### src/rtl/ninjin_ddr_sched_pkg.sv
// Shared types and constants for the ninjin DDR command scheduler and its arbiter.
package ninjin_ddr_sched_pkg;

   typedef enum logic [1:0] {
      ST_IDLE = 2'd0,
      ST_CMD  = 2'd1,
      ST_XFER = 2'd2,
      ST_DONE = 2'd3
   } sched_state_t;

   localparam int DEF_NREQ   = 3;
   localparam int DEF_AWIDTH = 32;
   localparam int DEF_LWIDTH = 8;

   localparam int REQ_IMG = 0;
   localparam int REQ_WGT = 1;
   localparam int REQ_OUT = 2;

endpackage

### src/rtl/ninjin_ddr_sched_arb.sv
// Combinational round-robin pick: first requester above i_ptr (wrapping) wins.
module ninjin_rr_arbiter
   import ninjin_ddr_sched_pkg::*;
#(
   parameter int NREQ = DEF_NREQ,
   parameter int IW   = (NREQ > 1) ? $clog2(NREQ) : 1
) (
   input  logic [NREQ-1:0] i_req,
   input  logic [IW-1:0]   i_ptr,
   output logic [NREQ-1:0] o_gnt,
   output logic [IW-1:0]   o_idx,
   output logic            o_any
);

   int w_cand;

   always_comb begin
      o_gnt  = '0;
      o_idx  = '0;
      o_any  = 1'b0;
      w_cand = 0;
      for (int k = 1; k <= NREQ; k++) begin
         w_cand = (int'(i_ptr) + k) % NREQ;
         for (int j = 0; j < NREQ; j++) begin
            if (!o_any && (j == w_cand) && i_req[j]) begin
               o_any    = 1'b1;
               o_gnt[j] = 1'b1;
               o_idx    = IW'(j);
            end
         end
      end
   end

endmodule

### src/rtl/ninjin_ddr_sched.sv
// Round-robin scheduler for the shared kinpira DDR burst-command port.
// Optional watchdog on stalled CMD/XFER: define NINJIN_SCHED_TIMEOUT_EN.
module ninjin_ddr_sched
   import ninjin_ddr_sched_pkg::*;
#(
   parameter int NREQ    = DEF_NREQ,
   parameter int AWIDTH  = DEF_AWIDTH,
   parameter int LWIDTH  = DEF_LWIDTH,
   parameter int TIMEOUT = 1024
) (
   input  logic                   clk,
   input  logic                   rst,
   input  logic [NREQ-1:0]        req_valid,
   output logic [NREQ-1:0]        req_ready,
   input  logic [NREQ-1:0]        req_we,
   input  logic [NREQ*AWIDTH-1:0] req_addr,
   input  logic [NREQ*LWIDTH-1:0] req_len,
   output logic [NREQ-1:0]        grant,
   output logic [NREQ-1:0]        done,
   output logic                   ddr_cmd_valid,
   input  logic                   ddr_cmd_ready,
   output logic                   ddr_cmd_we,
   output logic [AWIDTH-1:0]      ddr_cmd_addr,
   output logic [LWIDTH-1:0]      ddr_cmd_len,
   input  logic                   ddr_beat,
   output logic                   busy,
   output logic                   err
);

   localparam int IW = (NREQ > 1) ? $clog2(NREQ) : 1;
   localparam logic [LWIDTH:0] CNT_ONE = (LWIDTH+1)'(1);

   sched_state_t      r_state, w_next;
   logic [IW-1:0]     r_rr_ptr;
   logic [IW-1:0]     r_idx;
   logic [NREQ-1:0]   r_grant;
   logic              r_we;
   logic [AWIDTH-1:0] r_addr;
   logic [LWIDTH-1:0] r_len;
   logic [LWIDTH:0]   r_cnt;
   logic              r_err;

   logic [NREQ-1:0]   w_gnt;
   logic [IW-1:0]     w_idx;
   logic              w_any;
   logic              w_sel_we;
   logic [AWIDTH-1:0] w_sel_addr;
   logic [LWIDTH-1:0] w_sel_len;
   logic              w_last_beat;
   logic              w_tmo;

   ninjin_rr_arbiter #(
      .NREQ (NREQ),
      .IW   (IW)
   ) u_arb (
      .i_req (req_valid),
      .i_ptr (r_rr_ptr),
      .o_gnt (w_gnt),
      .o_idx (w_idx),
      .o_any (w_any)
   );

   always_comb begin
      w_sel_we   = 1'b0;
      w_sel_addr = '0;
      w_sel_len  = '0;
      for (int k = 0; k < NREQ; k++) begin
         if (w_gnt[k]) begin
            w_sel_we   = req_we[k];
            w_sel_addr = req_addr[k*AWIDTH +: AWIDTH];
            w_sel_len  = req_len[k*LWIDTH +: LWIDTH];
         end
      end
   end

   assign w_last_beat = (r_state == ST_XFER) && ddr_beat && (r_cnt == {1'b0, r_len});

`ifdef NINJIN_SCHED_TIMEOUT_EN
   localparam int TW = $clog2(TIMEOUT + 1);
   logic [TW-1:0] r_wdog;
   logic          w_wait;
   logic          w_prog;

   assign w_wait = (r_state == ST_CMD) || (r_state == ST_XFER);
   assign w_prog = ((r_state == ST_CMD) && ddr_cmd_ready) || ((r_state == ST_XFER) && ddr_beat);
   assign w_tmo  = w_wait && !w_prog && (r_wdog == TW'(TIMEOUT - 1));

   always_ff @(posedge clk or posedge rst) begin
      if (rst)
         r_wdog <= '0;
      else if (w_wait && !w_prog && !w_tmo)
         r_wdog <= r_wdog + TW'(1);
      else
         r_wdog <= '0;
   end
`else
   // Watchdog compiled out; TIMEOUT is only meaningful with the macro defined.
   assign w_tmo = (TIMEOUT < 0);
`endif

   always_ff @(posedge clk or posedge rst) begin
      if (rst)
         r_state <= ST_IDLE;
      else
         r_state <= w_next;
   end

   always_comb begin
      w_next = r_state;
      case (r_state)
         ST_IDLE: if (w_any) w_next = ST_CMD;
         ST_CMD: begin
            if (ddr_cmd_ready)  w_next = ST_XFER;
            else if (w_tmo)     w_next = ST_DONE;
         end
         ST_XFER: begin
            if (w_last_beat)    w_next = ST_DONE;
            else if (w_tmo)     w_next = ST_DONE;
         end
         ST_DONE: w_next = ST_IDLE;
         default: w_next = ST_IDLE;
      endcase
   end

   always_ff @(posedge clk or posedge rst) begin
      if (rst) begin
         r_rr_ptr <= IW'(NREQ - 1);
         r_idx    <= '0;
         r_grant  <= '0;
         r_we     <= 1'b0;
         r_addr   <= '0;
         r_len    <= '0;
         r_cnt    <= '0;
         r_err    <= 1'b0;
      end else begin
         if ((r_state == ST_IDLE) && w_any) begin
            r_idx   <= w_idx;
            r_grant <= w_gnt;
            r_we    <= w_sel_we;
            r_addr  <= w_sel_addr;
            r_len   <= w_sel_len;
         end
         if ((r_state == ST_CMD) && ddr_cmd_ready)
            r_cnt <= '0;
         else if ((r_state == ST_XFER) && ddr_beat)
            r_cnt <= r_cnt + CNT_ONE;
         if (r_state == ST_DONE) begin
            r_rr_ptr <= r_idx;
            r_grant  <= '0;
         end
         // Beats outside XFER mean the DDR side and scheduler disagree.
         if ((ddr_beat && (r_state != ST_XFER)) || w_tmo)
            r_err <= 1'b1;
      end
   end

   assign req_ready     = (r_state == ST_IDLE) ? w_gnt : '0;
   assign grant         = r_grant;
   assign done          = (r_state == ST_DONE) ? r_grant : '0;
   assign ddr_cmd_valid = (r_state == ST_CMD);
   assign ddr_cmd_we    = r_we;
   assign ddr_cmd_addr  = r_addr;
   assign ddr_cmd_len   = r_len;
   assign busy          = (r_state != ST_IDLE);
   assign err           = r_err;

endmodule

### config.mk
export PLATFORM = ihp-sg13g2
export DESIGN_NAME = ninjin_ddr_sched
export DESIGN_NICKNAME = d
export VERILOG_FILES = /design/src/rtl/ninjin_ddr_sched_pkg.sv /design/src/rtl/ninjin_ddr_sched_arb.sv /design/src/rtl/ninjin_ddr_sched.sv
export SDC_FILE = /design/constraint.sdc
export NUM_CORES = 1
export LEC_CHECK = 0
export BUFFER_PORTS_ARGS = -buffer_cell sg13g2_buf_2
export CAP_MARGIN = 0
export CORE_UTILIZATION = 45
export CTS_BUF_LIST = sg13g2_buf_8
export DETAILED_ROUTE_END_ITERATION = 10
export PLACE_DENSITY = 0.91
export RECOVER_POWER = 100
export SYNTH_ARGS = -nofsm -noshare
export SYNTH_HDL_FRONTEND = slang
export SYNTH_HIERARCHICAL = 1
export SYNTH_SLANG_ARGS = --single-unit
### constraint.sdc
create_clock -name clk -period 1.24 [get_ports clk]
set_input_delay 0 -clock clk [delete_from_list [all_inputs] [get_ports clk]]
set_output_delay 0 -clock clk [all_outputs]
set_load 0.02 [all_outputs]
==> results.md <==
- Vias/cell: roughly 6
- Max Slew Vio Count: 0
- CP delay by family, top: compound AO/OA/AOI/OAI gates
- Worst-path cell chain: inv_4 -> xor2_1 -> a221oi_1 -> buf_2 -> buf_8 -> buf_1 -> a221oi_1 -> nor3_1 -> a21o_1
- Nets: roughly 740
- Slew @ Worst Pin: ~0.29 ns
- Cell count after synthesis: approximately 360
- Placed Area: just over 0.008 mm2
- Maximum clock rate: around 700 MHz
- Critical path depth: 9
- Reg2reg start: r_rr_ptr[1]
- Initial antenna violation count: 0
- Root Buffer: buf_8
- Die W: ~150 um
- Number of synthesized register bits: 60
- DRT iter0 DRCs: 196
- Distinct cells, synth: 29
- RSZ-0062 raised after global routing: true
- Core area: 0.0133 mm2
- WL/cell: around 30 um
- Max-fanout violation count: 1
- ANT nets after route: 0
- Syn nets: 492
- Startpoint Class: flop
- Max_cap viols: 0
- Mapped cell area: ~0.0063 mm2
- Critical path peak fanout: 7
- FF-to-FF setup slack: -0.19 ns
- Design area: roughly 0.0091 mm2
- Min-Delay Path Class: primary input to flop
- Worst Setup EP: ddr_cmd_addr[13]
- Placer congestion estimate: roughly 0.61
- WL Metal2: 9.84 mm
- Failing checks: max-fanout violations, negative setup slack
- Clock buffer depth: 2
- Slew margin rel.: 0.885
- Rows: 30
- Port bufs: between 150 and 200
- Status: complete, but fails checks
- Leakage: 337 nW
- Count leader, synth: dfrbpq_1
- Predominant post-synthesis flop cell: dfrbpq_1
- Die Y: ~150 um
- Share of post-route cells with drive strength above 1: 0.380
- Synth Area per Inst: ~17 um2
- CTS tree: built
- Post-synth top area cell: dfrbpq_1
- VDD IR max: 18.5 mV
- Top-area cell type share of the netlist area: 0.466
- Syn-to-layout area delta: 44.5%
- Post-layout util: 0.683
- Post-DP HPWL: roughly 14 mm
- Critical Path End Type: flop
- Worst-path clk slew: around 0.030 ns
- CTS sink cnt: 60
- Reg-to-reg endpoint: ddr_cmd_addr[13]
- Cells on worst reg2reg path: 9
- 1st-pass router iterations: 4
- Critical path arrival: roughly 1.5 ns
- DRT Wirelength: 18.1 mm
- Grt total ovfl: 0
- Largest net degree at the start of global routing: 17
- Later-pin clock latency in the skew report: between 0.2 and 0.25 ns
- Ant. Diodes: 0
- CP required: 1.34 ns
- Final setup vio count: 43
- Crit path top cell by count: a221oi_1
- Top cells by area, synth: dfrbpq_1, a221oi_1, a21o_1, nor2b_1, nor3_2
- Fin crit share: 1.15
- Critical Path Max Stage Delay: between 0.2 and 0.25 ns
- PnR worst setup slack: -0.186 ns
- Setup CP Type: flop to flop
- Buffers plus inverters on the worst setup path: 4
- Num CTS Buffers: 17
- DIE AREA: between 0.02 and 0.025 mm2
- Minimum clock period: about 1.4 ns
- Slowest CP cell: a221oi_1
- H-tree depth: 4
- Hold Worst Slack: between 0.03 and 0.04 ns
- First-pass GRT wire length: about 27 mm
- Seq/Total Area, Yosys: 0.466
- Metal4 WL: between 800 and 900 um
- Crit. Startpoint: r_rr_ptr[1]
- Fin Clk Skew: roughly 0.0032 ns
- DRC: 0
- Top cells by count, synth: dfrbpq_1, nor2b_1, a221oi_1
- TNS Setup: -5.00 ns
- Total track usage: 0.102
- Vias in the first global route: a little under 4000
- Initial core utilization: 0.473
- Ys Warns: 4
- Top-Level Pins: between 150 and 200
- Via count: between 3000 and 4000
- N_taps: 0
- PwrDens: between 1000 and 1500 mW/mm2
- Hold Violations, Final: 0
- Metal3 wire length: ~7.4 mm
where the power goes:
| group | internal (W) | switching, W | total [W] |
|---|---|---|---|
| clock | 0.00100 | 0.000544 | 0.00155 |
| sequential | 0.00363 | 0.000310 | 0.00394 |
| combinational | 0.00188 | 0.00195 | 0.00384 |
worst register-to-register path, delay by kind of cell (launching register included):
family                 cells  stage delay, ns
AO/OA/AOI/OAI              3            0.45
XOR/XNOR                   1            0.11
buffers and inverters      4            0.42
flip-flops                 1            0.19
AND/OR/NAND/NOR            1            0.14
area by class of cell:
class | instances | area (um2)
Timing Repair Buffer | 260 | 2660
Inverter | 10 | 59.9
Clock inverter | 4 | 21.8
Fill cell | 661 | 4230
Clock buffer | 17 | 401
Sequential cell | 60 | 2940
Multi-Input combinational cell | 259 | 3020
registers in the layout, summed over array words and instances (netlist names):
register,flops
r_state,2
ddr_cmd_len,8
ddr_cmd_we,1
r_rr_ptr,2
ddr_cmd_addr,32
err,1
r_idx,2
grant,3
r_cnt,9
metrics by stage:
step | instances | total power [W] | setup slack (ns)
2_1_floorplan | 362 | 0.00609 | -0.0369
3_3_place_gp | 577 | 0.00729 | -0.0702
3_5_place_dp | 577 | 0.00745 | -0.205
4_1_cts | 613 | 0.00930 | -0.158
5_1_grt | 610 | 0.00979 | -0.259
6_report | 610 | 0.00932 | -0.186
cell usage in the layout, fill, tap and decap left out:
cell / Yosys / layout
a21o_1: 43 / 43
a21oi_1: 5 / 5
a221oi_1: 44 / 44
a22oi_1: 4 / 4
and2_1: 7 / 5
and2_2: 0 / 2
and3_1: 1 / 1
buf_1: 20 / 76
buf_16: 0 / 4
buf_2: 5 / 157
buf_4: 7 / 4
buf_8: 1 / 35
dfrbpq_1: 60 / 58
dfrbpq_2: 0 / 2
dlygate4sd3_1: 0 / 1
inv_1: 10 / 13
inv_4: 0 / 1
mux2_1: 3 / 3
nand2_1: 10 / 10
nand2_2: 1 / 1
nand2b_1: 3 / 3
nand3_1: 3 / 3
nand3b_1: 1 / 1
nand4_1: 3 / 3
nor2_1: 14 / 15
nor2b_1: 46 / 43
nor2b_2: 0 / 3
nor3_1: 23 / 20
nor3_2: 20 / 23
nor4_1: 4 / 4
o21ai_1: 5 / 5
or2_1: 2 / 2
xnor2_1: 14 / 14
xor2_1: 2 / 2
timing repair:
action	in CTS	in global routing
hold endpoints to repair	1	0
resized for setup	27	21
setup endpoints to repair	43	46
cloned	0	0
hold buffers	1	0
pin swaps	31	9
setup buffers	14	3
per-layer routing:
metal   vias to the layer above  part of all wire  GRT usage
Metal4                        0             0.048    0.00369
Metal3                      132              0.41      0.152
Metal5                        -                 0          0
Metal2                     1738              0.54      0.268
Metal1                     1868                 -          -
kinds of logic (layout without fill, tap and decap cells):
kind of cell              Yosys count  count (layout)  synth area share
and+or+nand+nor                   139             139             0.220
muxes                               3               3           0.00864
xor gates and xnor gates           16              16            0.0369
DFF                                60              60             0.466
buffers and inverters              43             291            0.0587
AOI/OAI and AO/OA                 101             101             0.209
worst min-delay path by stage:
stage	from	end	depth (start not counted)
2_1_floorplan	ddr_beat	err	1
3_3_place_gp	ddr_beat	err	2
3_5_place_dp	ddr_beat	err	2
4_1_cts	req_addr[95]	ddr_cmd_addr[31]	4
5_1_grt	req_addr[95]	ddr_cmd_addr[31]	4
6_report	req_addr[82]	ddr_cmd_addr[18]	4
No activity file was read; power rests on OpenSTA's default activity.
